===== src/rtl/mem_stage.sv =====
// Purpose: MIPS memory stage. EX/MEM register, data-cache request FSM, MEM/WB register, branch resolve.
// Latency: 1 cycle EX->EX/MEM, 1 more cycle to MEM/WB; loads add one cycle per cache wait cycle.
// Backpressure: dmem_ready low on a request holds EX/MEM and raises mem_stall_out to freeze upstream.
//
// Ports:
//   clk, rst_n                       clock, asynchronous active-low reset
//   *_in                             execute-stage results and control bits, flush_in bubbles EX/MEM
//   dmem_req/we/addr/wdata           data-cache request, held stable until dmem_ready
//   dmem_rdata/dmem_ready            data-cache response
//   mem_stall_out                    freeze PC, IF/ID and ID/EX
//   pc_src_out, branch_target_out    taken-branch redirect
//   ex_mem_*_out, mem_wb_*_out       forwarding sources and write-back entry
//   stall_cycles_out                 saturating count of stalled cycles

module mem_stage (
   input  logic        clk,
   input  logic        rst_n,
   // execute stage
   input  logic [31:0] alu_result_in,
   input  logic [31:0] reg_data2_fwd_in,
   input  logic [31:0] branch_target_in,
   input  logic        zero_flag_in,
   input  logic [4:0]  rd_addr_final_in,
   input  logic        mem_to_reg_in,
   input  logic        reg_write_in,
   input  logic        mem_read_in,
   input  logic        mem_write_in,
   input  logic        branch_in,
   input  logic        flush_in,
   // data cache
   output logic        dmem_req,
   output logic        dmem_we,
   output logic [31:0] dmem_addr,
   output logic [31:0] dmem_wdata,
   input  logic [31:0] dmem_rdata,
   input  logic        dmem_ready,
   // hazard / branch
   output logic        mem_stall_out,
   output logic        pc_src_out,
   output logic [31:0] branch_target_out,
   // forwarding and write-back
   output logic [31:0] ex_mem_result_out,
   output logic [4:0]  ex_mem_rd_addr_out,
   output logic        ex_mem_reg_write_out,
   output logic [31:0] mem_wb_result_out,
   output logic [4:0]  mem_wb_rd_addr_out,
   output logic        mem_wb_reg_write_out,
   // statistics
   output logic [31:0] stall_cycles_out
);

   typedef struct packed {
      logic [31:0] alu;
      logic [31:0] wdata;
      logic [31:0] target;
      logic        zero;
      logic [4:0]  rd;
      logic        mem_to_reg;
      logic        reg_write;
      logic        mem_read;
      logic        mem_write;
      logic        branch;
   } ex_mem_t;

   typedef enum logic [0:0] {
      ST_IDLE = 1'b0,
      ST_WAIT = 1'b1
   } state_t;

   ex_mem_t     ex_mem_q, ex_mem_d;
   state_t      state_q, state_d;
   logic [31:0] mem_wb_result_q, mem_wb_result_d;
   logic [4:0]  mem_wb_rd_addr_q, mem_wb_rd_addr_d;
   logic        mem_wb_reg_write_q, mem_wb_reg_write_d;
   logic [31:0] stall_cnt_q, stall_cnt_d;

   logic        memop;
   logic        stall;

   // ------------------------------------------------------------------
   // Cache request. The request is a pure function of the EX/MEM entry
   // (plus the WAIT state), so an asynchronous reset that clears EX/MEM
   // drops dmem_req immediately. Since EX/MEM is held while waiting, the
   // address, direction and data are stable for the whole transaction.
   // ------------------------------------------------------------------
   assign memop      = ex_mem_q.mem_read | ex_mem_q.mem_write;
   assign dmem_req   = memop | (state_q == ST_WAIT);
   // mem_write wins when both read and write are set: treated as a store.
   assign dmem_we    = ex_mem_q.mem_write;
   assign dmem_addr  = {ex_mem_q.alu[31:2], 2'b00};
   assign dmem_wdata = ex_mem_q.wdata;

   // dmem_ready is only meaningful while a request is out.
   assign stall         = dmem_req & ~dmem_ready;
   assign mem_stall_out = stall;

   // ------------------------------------------------------------------
   // FSM: tracks whether a request is outstanding across cycles.
   // ------------------------------------------------------------------
   always_comb begin
      state_d = state_q;
      case (state_q)
         ST_IDLE: begin
            if (dmem_req && !dmem_ready) begin
               state_d = ST_WAIT;
            end
         end
         ST_WAIT: begin
            if (dmem_ready) begin
               state_d = ST_IDLE;
            end
         end
         default: state_d = ST_IDLE;
      endcase
   end

   // ------------------------------------------------------------------
   // EX/MEM: stall holds, otherwise flush inserts a bubble, otherwise load.
   // Stall must win so a waiting memory op is not lost to a flush.
   // ------------------------------------------------------------------
   always_comb begin
      ex_mem_d = ex_mem_q;
      if (!stall) begin
         if (flush_in) begin
            ex_mem_d = '0;
         end else begin
            ex_mem_d.alu        = alu_result_in;
            ex_mem_d.wdata      = reg_data2_fwd_in;
            ex_mem_d.target     = branch_target_in;
            ex_mem_d.zero       = zero_flag_in;
            ex_mem_d.rd         = rd_addr_final_in;
            ex_mem_d.mem_to_reg = mem_to_reg_in;
            ex_mem_d.reg_write  = reg_write_in;
            ex_mem_d.mem_read   = mem_read_in;
            ex_mem_d.mem_write  = mem_write_in;
            ex_mem_d.branch     = branch_in;
         end
      end
   end

   // ------------------------------------------------------------------
   // MEM/WB: a stalled cycle sends a bubble downstream by clearing only
   // reg_write; result and rd_addr keep their old values.
   // ------------------------------------------------------------------
   always_comb begin
      mem_wb_result_d    = mem_wb_result_q;
      mem_wb_rd_addr_d   = mem_wb_rd_addr_q;
      mem_wb_reg_write_d = mem_wb_reg_write_q;
      if (stall) begin
         mem_wb_reg_write_d = 1'b0;
      end else begin
         mem_wb_result_d    = ex_mem_q.mem_to_reg ? dmem_rdata : ex_mem_q.alu;
         mem_wb_rd_addr_d   = ex_mem_q.rd;
         mem_wb_reg_write_d = ex_mem_q.reg_write;
      end
   end

   // Saturating stall counter.
   always_comb begin
      stall_cnt_d = stall_cnt_q;
      if (stall && (stall_cnt_q != 32'hFFFF_FFFF)) begin
         stall_cnt_d = stall_cnt_q + 32'd1;
      end
   end

   // ------------------------------------------------------------------
   // State registers
   // ------------------------------------------------------------------
   always_ff @(posedge clk or negedge rst_n) begin
      if (!rst_n) begin
         state_q            <= ST_IDLE;
         ex_mem_q           <= '0;
         mem_wb_result_q    <= '0;
         mem_wb_rd_addr_q   <= '0;
         mem_wb_reg_write_q <= 1'b0;
         stall_cnt_q        <= '0;
      end else begin
         state_q            <= state_d;
         ex_mem_q           <= ex_mem_d;
         mem_wb_result_q    <= mem_wb_result_d;
         mem_wb_rd_addr_q   <= mem_wb_rd_addr_d;
         mem_wb_reg_write_q <= mem_wb_reg_write_d;
         stall_cnt_q        <= stall_cnt_d;
      end
   end

   // ------------------------------------------------------------------
   // Outputs
   // ------------------------------------------------------------------
   // A branch entry is never a memop, so this is high for exactly the one
   // cycle the branch sits in EX/MEM; the hazard unit flushes behind it.
   assign pc_src_out           = ex_mem_q.branch & ex_mem_q.zero;
   assign branch_target_out    = ex_mem_q.target;

   assign ex_mem_result_out    = ex_mem_q.alu;
   assign ex_mem_rd_addr_out   = ex_mem_q.rd;
   assign ex_mem_reg_write_out = ex_mem_q.reg_write;

   assign mem_wb_result_out    = mem_wb_result_q;
   assign mem_wb_rd_addr_out   = mem_wb_rd_addr_q;
   assign mem_wb_reg_write_out = mem_wb_reg_write_q;

   assign stall_cycles_out     = stall_cnt_q;

endmodule

===== config.mk =====
export PLATFORM = ihp-sg13g2
export DESIGN_NAME = mem_stage
export DESIGN_NICKNAME = d
export VERILOG_FILES = /design/src/rtl/mem_stage.sv
export SDC_FILE = /design/constraint.sdc
export NUM_CORES = 1
export LEC_CHECK = 0
export BUFFER_PORTS_ARGS = -buffer_cell sg13g2_buf_2
export CORE_AREA = 25 25 195 198
export DETAILED_ROUTE_END_ITERATION = 12
export DIE_AREA = 0 0 220 223
export PLACE_DENSITY = 0.87
export SETUP_SLACK_MARGIN = 0.4
export SYNTH_ARGS = -nofsm -noshare
export SYNTH_HDL_FRONTEND = slang
export SYNTH_SLANG_ARGS = --single-unit

===== constraint.sdc =====
create_clock -name clk -period 2.4 [get_ports clk]
set_input_delay 0.48 -clock clk [delete_from_list [all_inputs] [get_ports clk]]
set_output_delay 0.48 -clock clk [all_outputs]
set_load 0.1 [all_outputs]

-- After elaboration in Yosys (flattened, before gate mapping)
Cells that the tools add are included.
- register bits after elaboration: 178
- word-level logic and storage cells: 32
- memories: 0
- input bits: 143
- bits in latches: 0
- bits in writable memories: 0
- ROM bits: 0
- multipliers: 0
- reductions and logical operators: 3
- equality and inequality tests: 1
- bitwise operators: 6
- shift-type cells: 0
- muxes and demuxes: 6
- add/sub/neg operators: 1
- divide/modulo/power cells: 0
- order comparisons: 0
- operator list (cell ; count):
    2-to-1 mux 107 bit ; 1
    adder 32 x 1 -> 32 bit (second input constant) ; 1
    2-to-1 mux 32 bit ; 1
    != test 32 bit (second input constant) ; 1
    2-to-1 mux 1 bit ; 3
    AND 1 bit ; 2
    logical AND 1 bit ; 2
    NOT 1 bit ; 2
    OR 1 bit ; 2
    case mux 1 bit (2 select lines) ; 1
    logical NOT 1 bit ; 1

-- Longest topological paths before layout
Gate-level depths: netlist of run 1.
- depth after elaboration: 5
- gate-level depth with buffers: 7
- mapped depth without buffers: 5

-- Worst setup path after synthesis of run 1
OpenSTA, ideal clock, no wires.
- kind: flip-flop to output port
- start point: register ex_mem_q (netlist bit dmem_we)
- end point: output mem_stall_out
- slack: 0.552 ns
- data arrival time: 1.368 ns
- cell stages (with the launch flop): 6
- data required time: 1.920 ns
- cells stage by stage: dfrbpq_1 -> nor3_2 -> nor2_1 -> buf_1 -> buf_1 -> buf_1
- word-level cells in the longest chain between the ends: 3
- RTL lines (what ; line ; text):
    from (decl) ; 70 ; ex_mem_t ex_mem_q, ex_mem_d;
    from (signal assigned) ; 179 ; ex_mem_q <= ex_mem_d;
    OR 1 bit ; 86 ; assign memop = ex_mem_q.mem_read | ex_mem_q.mem_write;
    OR 1 bit ; 87 ; assign dmem_req = memop | (state_q == ST_WAIT);
    AND 1 bit ; 94 ; assign stall = dmem_req & ~dmem_ready;
    to (decl) ; 38 ; output logic mem_stall_out,
No other way between the ends.

-- Worst setup path after layout of run 1
Same ends and word-level chain as after synthesis.

==> results of run 1 <==
==> area by class of cell <==
class                      count  area, sq um
clock buffer                  49         1500
clock inverter                14         76.2
inverter                       9         49.0
multi-input combinational    569         5200
tie                            2         14.5
timing repair buffer         463         4020
sequential                   178         8720
fill                        1308         9240
==> worst max-delay path: cells and delay by family (launching register included) <==
kind	cells	cell delay, ns
buf+inv	1	0.33
flops	1	0.20
simple gates	2	0.42
==> worst min path at each step <==
stage          cells after the start                  start                     to
3_3_place_gp                       2           ex_mem_q[10]           ex_mem_q[10]
6_report                           2  branch_target_out[17]  branch_target_out[17]
5_1_grt                            3   branch_target_in[17]  branch_target_out[17]
3_5_place_dp                       2         dmem_wdata[14]         dmem_wdata[14]
2_1_floorplan                      2   branch_target_out[0]   branch_target_out[0]
4_1_cts                            3   branch_target_in[17]  branch_target_out[17]
==> routing by layer <==
layer	vias to the layer above	share of wire [%]	global-route usage, %
Metal1	3770	-	-
Metal2	3387	52	24.9
Metal3	173	46	16.6
Metal4	8	2.5	0.183
Metal5	-	0.15	0
==> per-stage QoR <==
step	power (uW)	instance area, sq um
2_1_floorplan	6740	15400
3_3_place_gp	7320	18000
3_5_place_dp	7350	18000
4_1_cts	10300	19600
5_1_grt	10600	19600
6_report	10300	19600
==> cell families after synthesis <==
group | share of synthesized area [%]
other cells | 0.0472
xor+xnor | 1.51
mux | 1.18
simple gates | 20.4
buf+inv | 9.44
compound gates | 10.8
flops | 56.7
==> synthesized netlist by cell type, drive strengths merged <==
cell type	instances	share of area, %
o21ai	138	8.1
or2	5	0.29
nand2	145	6.8
nand2b	105	6.2
nor2	16	0.78
nor2b	39	2.3
a21oi	43	2.5
or4	4	0.38
tielo	1	0.047
xnor2	5	0.47
nand4	6	0.42
and4	3	0.28
a21o	1	0.083
nand3	10	0.59
buf	191	9.1
nor3	8	0.71
and3	4	0.33
mux2	10	1.2
and2	5	0.29
dfrbpq	178	57
inv	9	0.32
nor4	9	0.78
or3	2	0.17
xor2	11	1.0
==> power groups by stage <==
stage	Sequential [uW]	Clock (uW)	Combinational [uW]
floorplan	5350	0	1390
CTS	4720	2960	2620
detailed placement	4740	0	2610
global placement	4740	0	2580
finish	4710	2940	2610
global route	4750	3090	2710
==> cells in the final DEF (no fill, tap or decap), types with 6 or more instances in the layout <==
cell      instances
buf_16           16
inv_1            23
buf_8            34
buf_1           108
nor2_1           15
nand4_1           6
mux2_1           10
nand2b_1        105
nor2b_1          39
o21ai_1         138
dfrbpq_1        178
nand3_1          10
a21oi_1          43
nand2_1         145
xor2_1           11
buf_2           354
nor4_1            7
==> state kept, by name (all words and copies together) (netlist names) <==
signal                cells
ex_mem_rd_addr_out        5
branch_target_out        32
dmem_wdata               32
ex_mem_q                  4
mem_wb_reg_write_out      1
mem_wb_result_out        32
ex_mem_reg_write_out      1
ex_mem_result_out        32
stall_cycles_out         32
dmem_we                   1
mem_wb_rd_addr_out        5
state_q                   1
==> out/metrics.csv, run 1 <==
stage,metric,value,unit
outcome,outcome,"finished, violations left",
outcome,violations,fanout limit,
layout,syn_to_final_growth,27.3,%
critical_path,r2r-end,stall_cycles_out[30],
critical_path,ff2ff_path_depth,5,
die,fp-row-count,45,
timing,finalHoldViolCount,0,
die,die_x,220,um
timing,fin_crit,1.80,ns
critical_path,cp-end-kind,output pin,
power_and_ir_drop,intPower,7040,uW
timing,setup_violations,0,
timing,tightest_slew,0.486,ns
timing,timing.hold.ws,0.280,ns
grt,grt_pass1_wl,55900,um
drt,drtIter0Drc,437,
critical_path,endpoint,mem_stall_out,
grt,grt_pass1_vias,7537,
die,dieHeight,223,um
timing,maxSlewHeadroom,80.6,%
clocking,clkTransAtPathRegs,0.03,ns
critical_path,r2r-start,stall_cycles_out[14],
drt,wl_per_cell,29.8,um
drt,wl_metal4,945,um
timing,worst_slack,0.596,ns
power_and_ir_drop,p_seq_share,45.9,%
clocking,cts_hold_buf,0,
clocking,cts_setup_buffers,0,
critical_path,slowest_delay,0.35,ns
timing,rsz0062_at_grt,no,
logic_synthesis,ys_ff_latch,178,
layout,antenna_cells,0,
drt,wl,38300,um
flow_run,cap_violations,0,
power_and_ir_drop,clkPwrFrac,28.6,%
timing,fin_setup_tns,0,ns
power_and_ir_drop,p_switching,3220,uW
placed_design,dp_cells,1221,
critical_path,worstPathCellList,nor3_2 -> nor2_1 -> buf_2,
drt,metal3_length,17500,um
clocking,clk_path_buf_depth,3,
min_path,hold_class,register to register,
layout,nNetsFinal,1415,
logic_synthesis,syn_area,15400,sq um
die,initial_core_util,53.4,%
die,tap_cells,0,
clocking,cts_root_buffer,buf_8,
logic_synthesis,synth_cell_types,29,
power_and_ir_drop,switching_share,31.4,%
logic_synthesis,yosysSeqAreaShare,56.7,%
grt,grt_max_degree,17,
grt,grt_overflow,0,
layout,fin_cells,1284,
die,coreArea,28800,sq um
placed_design,post-place-ws,0.566,ns
power_and_ir_drop,vdd_ir_drop_max,0.00622,V
timing,drv_fanout,1,
layout,drive_above_1_share,32.1,%
timing,final_max_slew_viol_count,0,
placed_design,io_buffers,348,
critical_path,ff2ff_setup_slack,0.69,ns
logic_synthesis,avgSynthCellArea,16.2,sq um
grt,antenna_found_initial,0,
timing,post-route-period-util,75.1,%
logic_synthesis,ys_warn_count,1,
clocking,cts_made_buffers,49,
drt,via_per_inst,5.71,
placed_design,dpl.hpwl,31100,um
clocking,cts_resized,0,
critical_path,cp-startpoint,dmem_we,
critical_path,path_class,register to output pin,
grt,grt_usage,10.2,%
drt,dr_total_vias,7338,
critical_path,cp.required,1.92,ns
clocking,clk_latency,0.36,ns
drt,drt-metal2-wl,19900,um
die,io_pins,351,
drt,ant_nets,0,
power_and_ir_drop,pwr-share-comb,25.4,%
clocking,cts_tree,done,
layout,final_util,67.9,%
power_and_ir_drop,power_density,524,nW/um^2
critical_path,crit_slowest_cell,nor2_1,
timing,fmax,0.554,GHz
power_and_ir_drop,power_leakage,0.739,uW
timing,skew,0.00508,ns
die,die_area,49100,sq um
drt,post-route-drc-count,0,
clocking,h-tree-depth,5,
critical_path,cp.arrival,1.32,ns
critical_path,cp-start-kind,register,
logic_synthesis,synth_cells,948,
clocking,cts_sinks,178,
critical_path,cp_max_fo,7,
placed_design,routabilityCongestion,0.603,
drt,drt_pass1_iterations,7,
(Power assumes the default switching activity.)
==> inputs of run 2 (changes only) <==
CORE_AREA = 25 25 200 203   (was 25 25 195 198)
DIE_AREA = 0 0 225 228   (was 0 0 220 223)
PLACE_DENSITY = 0.83   (was 0.87)
clock period = 1.7 ns   (was 2.4 ns; I/O delays follow)
==> run 2 against run 1 <==
Compared with the run above: the flow still finishes with violations (fanout limit); flip-flop and latch count did not move; cell count up 2.3%; global-route usage decreased by 0.34 points; total power grew 43%; non-clock buffer count rose by 29; critical path depth rose by 1; count of clock-buffer cells in the layout unchanged; via count grew 0.53%; clock skew down 0.0018 ns; sequential share of layout area shrank 0.76 points; worst hold slack worse by 0.14 ns; combinational power rose by 46%; critical path type unchanged; largest cell class unchanged; highest routed layer unchanged.
==> out/metrics.csv, run 2 (same netlist as run 1, synthesis figures left out) <==
stage,metric,value,unit,change
outcome,outcome,"finished, violations left",,unchanged
outcome,violations,fanout limit,,unchanged
min_path,hold_start,reg_data2_fwd_in[0],,was branch_target_out[17]
critical_path,crit_slowest_cell,dfrbpq_2,,was nor2_1
clocking,cts_tree,done,,unchanged
timing,fmax,0.766,GHz,
clocking,cts_sinks,178,,unchanged
layout,fin_cells,1313,,was 1284
critical_path,cp.arrival,0.97,ns,was 1.32 ns
placed_design,io_buffers,348,,unchanged
timing,fin_setup_tns,0,ns,unchanged
timing,setup_violations,0,,unchanged
grt,grt_overflow,0,,unchanged
critical_path,ff2ff_setup_slack,0.41,ns,was 0.69 ns
layout,fill_cells,1433,,was 1308
placed_design,dp_cells,1228,,was 1221
critical_path,worstPathCellList,nor3_2 -> buf_1 -> inv_2 -> buf_8,,was nor3_2 -> nor2_1 -> buf_2
drt,wl_per_cell,29.7,um,was 29.8 um
drt,wl,39000,um,was 38300 um
min_path,hold_path_depth,3,,was 2
die,tap_cells,0,,unchanged
clocking,clkTransAtPathRegs,0.03,ns,about the same
critical_path,cp-end-kind,output pin,,unchanged
timing,skew,0.00330,ns,was 0.00508 ns
layout,layout_commonest_cell,buf_2,,unchanged
timing,finalHoldViolCount,0,,unchanged
drt,ant_nets,0,,unchanged
critical_path,r2r-end,stall_cycles_out[22],,was stall_cycles_out[30]
clocking,clk_path_buf_depth,3,,unchanged
drt,via_per_inst,5.62,,was 5.71
power_and_ir_drop,power_density,730,nW/um^2,was 524 nW/um^2
drt,dr_total_vias,7377,,was 7338
drt,drt_pass1_iterations,5,,was 7
grt,grt_pass1_vias,7538,,was 7537
grt,grt_max_degree,17,,unchanged
drt,drtIter0Drc,421,,was 437
layout,final_cell_mix,"buf_2, nand2_1, dfrbpq_1",,"was buf_2, dfrbpq_1, nand2_1"
die,io_pins,351,,unchanged
placed_design,dpl.hpwl,31500,um,was 31100 um
min_path,hold_class,input port to register,,was register to register
power_and_ir_drop,totalPowerFinal,14600,uW,was 10300 uW
timing,tightest_slew,0.293,ns,was 0.486 ns
critical_path,cp.required,1.36,ns,was 1.92 ns
critical_path,slowest_delay,0.18,ns,was 0.35 ns
critical_path,cp-start-kind,register,,unchanged
power_and_ir_drop,vdd_ir_drop_max,0.00791,V,was 0.00622 V
clocking,cts_root_buffer,buf_8,,unchanged
layout,nNetsFinal,1444,,was 1415
die,die_area,51300,sq um,was 49100 sq um
critical_path,ff2ff_path_depth,6,,was 5
power_and_ir_drop,power_leakage,0.804,uW,was 0.739 uW
clocking,cts_hold_buf,0,,unchanged
timing,post-route-period-util,76.8,%,
layout,syn_to_final_growth,30.4,%,was 27.3%
clocking,h-tree-depth,5,,unchanged
drt,post-route-drc-count,0,,unchanged
timing,fin_crit,1.31,ns,
flow_run,cap_violations,0,,unchanged
timing,maxSlewHeadroom,88.3,%,was 80.6%
die,coreArea,30300,sq um,was 28800 sq um
clocking,clk_latency,0.37,ns,was 0.36 ns
die,initial_core_util,50.8,%,was 53.4%
min_path,holdPathEnd,dmem_wdata[0],,was branch_target_out[17]
die,die_x,225,um,was 220 um
timing,final_max_slew_viol_count,0,,unchanged
clocking,cts_made_buffers,49,,unchanged
timing,drv_fanout,1,,unchanged
grt,grt_pass1_wl,56400,um,was 55900 um
layout,antenna_cells,0,,unchanged
grt,grt_usage,9.84,%,was 10.2%
timing,rsz0062_at_grt,yes,,was no
placed_design,routabilityCongestion,0.605,,was 0.603
grt,antenna_found_initial,0,,unchanged
critical_path,r2r-start,stall_cycles_out[2],,was stall_cycles_out[14]
die,dieHeight,228,um,was 223 um
critical_path,path_class,register to output pin,,unchanged
critical_path,cp_max_fo,3,,was 7
layout,drive_above_1_share,36.2,%,was 32.1%
die,fp-row-count,46,,was 45
run 2: changes by cell type in the layout (fill, tap and decap cells not counted), moves of 4 or more:
| cell | change |
|---|---|
| dfrbpq_1 | -33 |
| buf_2 | +12 |
| dfrbpq_2 | +33 |
| buf_4 | +5 |
| buf_1 | +7 |
| buf_8 | +4 |
run 2: layer usage:
layer   global-route usage (%)  vias up  routed length (um)
Metal1                       -     3834                   -
Metal2                    24.1     3363               20200
Metal3                    16.1      178               17700
Metal4                       0        2                1050
Metal5                       0        -                   4
run 2: worst max-delay path by stage:
stage	endpoint	cells after the start	from	slack [ns]
floorplan	stall_cycles_out[22]	6	stall_cycles_out[1]	0.32
global placement	stall_cycles_out[30]	6	stall_cycles_out[1]	0.35
detailed placement	stall_cycles_out[30]	6	stall_cycles_out[13]	0.30
CTS	mem_stall_out	4	ex_mem_q[2]	0.35
global route	mem_stall_out	4	ex_mem_q[2]	0.31
finish	dmem_req	4	ex_mem_q[2]	0.39
run 2: where the power goes:
group	switching (uW)	internal [uW]
logic	2990	818
clock network	1350	2820
registers	254	6410
run 2: timing repair:
item | 4_1_cts | 5_1_grt
setup endpoints to repair | 21 | 38
pin swaps | 5 | 9
setup buffers | 7 | 15
gates resized for setup | 4 | 12
endpoints found under the hold margin | 0 | 0
run 2: through the flow:
| stage | util (%) | area (sq um) | hold slack [ns] | worst slack [ns] |
|---|---|---|---|---|
| global placement | 60.2 | 18200 | 0.270 | 0.351 |
| floorplan | - | 15500 | 0.260 | 0.321 |
| global route | 66.2 | 20100 | 0.112 | 0.306 |
| CTS | 65.7 | 19900 | 0.114 | 0.354 |
| detailed placement | 60.2 | 18200 | 0.275 | 0.299 |
| finish | 66.2 | 20100 | 0.140 | 0.394 |
run 2: critical path, delay by kind of cell, from the launching register on:
| family | cells | cell delay (ns) |
|---|---|---|
| flip-flops | 1 | 0.18 |
| buffers and inverters | 3 | 0.26 |
| AND/OR/NAND/NOR | 1 | 0.15 |
run 2: cell type report:
cell class	count	area, sq um	area share (%)
sequential	178	8780	43.8
clock inverter	14	76.2	0.380
multi-input combinational	569	5240	26.1
clock buffer	49	1500	7.50
tie	2	14.5	0.0724
timing repair buffer	492	4390	21.9
inverter	9	50.8	0.253
==> inputs of run 3 (changes only) <==
CORE_AREA = 25 25 209 212   (was 25 25 200 203)
DIE_AREA = 0 0 234 237   (was 0 0 225 228)
PLACE_DENSITY = 0.79   (was 0.83)
clock period = 1.1 ns   (was 1.7 ns; I/O delays follow)
==> run 3 against run 2 <==
Compared with the run above: the run ends with fanout limit, setup timing unresolved; routed wire length increased by 77%; count of clock-buffer cells in the layout unchanged; global-route usage increased by 1.8 points; critical path depth increased by 3; register-to-register slack got worse by 0.94 ns; flip-flop and latch count unchanged; cell count increased by 18%; clock power increased by 63%; total power increased by 91%; utilization increased by 23 points; critical endpoint is now stall_cycles_out[29]; highest routed layer unchanged.
==> out/metrics.csv, run 3 (same netlist as run 1, synthesis figures left out) <==
stage,metric,value,unit,change
die,dieHeight,237,um,was 228 um
critical_path,cp.buffers_inverters,2,,was 3
timing,timing.hold.ws,0.0237,ns,was 0.140 ns
timing,finalHoldViolCount,0,,unchanged
drt,wl,69000,um,was 39000 um
grt,antenna_found_initial,0,,unchanged
critical_path,path_depth,7,,was 4
grt,grt_pass1_vias,8580,,was 7538
drt,drt-metal2-wl,36300,um,was 20200 um
layout,nNetsFinal,1683,,was 1444
power_and_ir_drop,p_switching,8800,uW,was 4590 uW
critical_path,cp.arrival,1.86,ns,was 0.97 ns
min_path,hold_path_depth,3,,unchanged
power_and_ir_drop,power_leakage,0.757,uW,was 0.804 uW
critical_path,path_class,register to register,,was register to output pin
die,initial_core_util,45.3,%,was 50.8%
grt,grt_pass1_wl,70500,um,was 56400 um
timing,skew,0.00872,ns,was 0.00330 ns
die,fp-row-count,49,,was 46
drt,wl_metal4,7070,um,was 1050 um
layout,seq_area,8910,sq um,was 8780 sq um
layout,final_cell_mix,"buf_2, buf_16, buf_1",,"was buf_2, nand2_1, dfrbpq_1"
timing,worst_slack,-0.531,ns,was 0.394 ns
clocking,cts_made_buffers,49,,unchanged
layout,fill_cells,670,,was 1433
drt,metal3_length,25600,um,was 17700 um
drt,wl_per_cell,44.4,um,was 29.7 um
critical_path,cpMostUsedCell,nand4_1,,
drt,post-route-drc-count,0,,unchanged
outcome,outcome,"finished, violations left",,unchanged
clocking,cts_root_buffer,buf_8,,unchanged
critical_path,slowest_delay,0.23,ns,was 0.18 ns
power_and_ir_drop,power_density,919,nW/um^2,was 730 nW/um^2
critical_path,ff2ff_setup_slack,-0.53,ns,was 0.41 ns
critical_path,crit_family,simple AND/OR/NAND/NOR gates,,was buffers and inverters
critical_path,cp_max_fo,8,,was 3
placed_design,io_buffers,348,,unchanged
layout,syn_to_final_growth,98.0,%,was 30.4%
min_path,hold_class,input port to register,,unchanged
power_and_ir_drop,clkPwrFrac,24.2,%,was 28.5%
critical_path,cp-start-kind,register,,unchanged
clocking,cts_tree,done,,unchanged
drt,drtIter0Drc,1254,,was 421
critical_path,crit_slowest_cell,nor4_2,,was dfrbpq_2
drt,ant_nets,0,,unchanged
clocking,clk_latency,0.38,ns,was 0.37 ns
timing,fin_crit,1.63,ns,
layout,layout_commonest_cell,buf_2,,unchanged
placed_design,dpl.hpwl,33200,um,was 31500 um
layout,antenna_cells,0,,unchanged
grt,grt_overflow,0,,unchanged
power_and_ir_drop,vdd_ir_drop_max,0.0159,V,was 0.00791 V
timing,tightest_slew,0.283,ns,was 0.293 ns
drt,via_per_inst,6.64,,was 5.62
layout,postLayoutCellArea,30500,sq um,was 20100 sq um
drt,drt_pass1_iterations,5,,unchanged
clocking,clkTransAtPathRegs,0.04,ns,was 0.03 ns
drt,dr_total_vias,10300,,was 7377
die,coreArea,34000,sq um,was 30300 sq um
timing,rsz0062_at_grt,yes,,unchanged
die,die_area,55500,sq um,was 51300 sq um
timing,post-route-period-util,148,%,
grt,grt_max_degree,17,,unchanged
timing,setup_violations,173,,was 0
clocking,h-tree-depth,5,,unchanged
grt,grt_usage,11.6,%,was 9.84%
timing,maxSlewHeadroom,88.7,%,was 88.3%
placed_design,routabilityCongestion,0.603,,was 0.605
critical_path,ff2ff_path_depth,7,,was 6
power_and_ir_drop,switching_share,31.4,%,about the same
die,tap_cells,0,,unchanged
clocking,clk_path_buf_depth,3,,unchanged
timing,fmax,0.613,GHz,
critical_path,worstPathCellList,nand4_1 -> buf_1 -> nor4_2 -> nand4_1 -> buf_4 -> nor3_2 -> xor2_1,,was nor3_2 -> buf_1 -> inv_2 -> buf_8
clocking,cts_sinks,178,,unchanged
placed_design,place_area,19500,sq um,was 18200 sq um
power_and_ir_drop,p_seq_share,38.2,%,was 45.5%
timing,final_max_slew_viol_count,0,,unchanged
layout,multi_input_area,5630,sq um,was 5240 sq um
power_and_ir_drop,intPower,19200,uW,was 10000 uW
power_and_ir_drop,pwr-share-comb,37.6,%,was 26.0%
die,io_pins,351,,unchanged
placed_design,post-place-ws,-0.348,ns,was 0.299 ns
timing,drv_fanout,1,,unchanged
die,die_x,234,um,was 225 um
critical_path,cp.required,1.33,ns,was 1.36 ns
layout,drive_above_1_share,52.0,%,was 36.2%
outcome,violations,"fanout limit, setup timing",,was fanout limit
flow_run,cap_violations,0,,unchanged
critical_path,cp-end-kind,register,,was output pin
[run 3: changes by cell type in the layout (fill, tap and decap cells not counted), moves of 6 or more]
cell,delta
buf_2,-120
nor2_2,+6
a21oi_1,-7
buf_16,+168
dfrbpq_1,-73
nand2_1,-74
dfrbpq_2,+73
a21oi_2,+7
dlygate4sd3_1,+14
buf_8,+109
nor2_1,-6
nand2_2,+74
buf_1,+63
[run 3: worst reg2reg max path, stage delays in order, from the launching register on]
cell and delay, ns:
dfrbpq_2 0.20, nand4_1 0.20, buf_1 0.13, nor4_2 0.23
nand4_1 0.22, buf_4 0.16, nor3_2 0.15, xor2_1 0.20
[run 3: per-stage QoR]
stage / power (uW) / TNS, ns / std cells / utilization [%]
floorplan: 15400 / -6.72 / 949 / -
CTS: 24700 / -3.06 / 1435 / 74.1
global placement: 16400 / -1.35 / 1304 / 57.4
global route: 28500 / -34.64 / 1552 / 89.7
detailed placement: 16500 / -7.81 / 1309 / 57.5
finish: 28000 / -29.75 / 1552 / 89.7
[run 3: path summary, 6_finish.rpt]
kind | from | endpoint
hold reg to reg | mem_wb_result_out[31] | mem_wb_result_out[31]
max in group asynchronous | rst_n | branch_target_out[2]
hold / removal | branch_target_in[23] | branch_target_out[23]
setup reg to reg | stall_cycles_out[20] | stall_cycles_out[29]
min in group asynchronous | rst_n | ex_mem_result_out[6]
setup / recovery | stall_cycles_out[20] | stall_cycles_out[29]
[run 3: layout make-up]
| class | instances | area share [%] |
|---|---|---|
| timing repair buffer | 731 | 46.8 |
| sequential | 178 | 29.3 |
| tie | 2 | 0.0477 |
| multi-input combinational | 569 | 18.5 |
| inverter | 9 | 0.203 |
| clock inverter | 14 | 0.250 |
| clock buffer | 49 | 4.94 |
[run 3: metal layers]
layer / vias to the layer above / track usage, % / share of wire, %
Metal4: 13 / 0.798 / 10
Metal3: 805 / 16.3 / 37
Metal2: 5163 / 31.4 / 53
Metal1: 4326 / - / -
Metal5: - / 0 / 0.061
[run 3: power groups by stage]
stage | Clock [uW] | Sequential [uW] | Combinational [uW]
floorplan | 0 | 11700 | 3700
global placement | 0 | 10300 | 6140
detailed placement | 0 | 10300 | 6220
CTS | 6490 | 10400 | 7840
global route | 7030 | 10700 | 10800
finish | 6770 | 10700 | 10500
[run 3: what timing repair did]
| item | 4_1_cts | 5_1_grt |
|---|---|---|
| hold endpoints to repair | 8 | 6 |
| setup endpoints to repair | 384 | 384 |
| gates resized for setup | 417 | 434 |
| gates cloned | 0 | 0 |
| pin swaps | 36 | 73 |
| setup buffers | 55 | 111 |
| hold buffers | 8 | 6 |
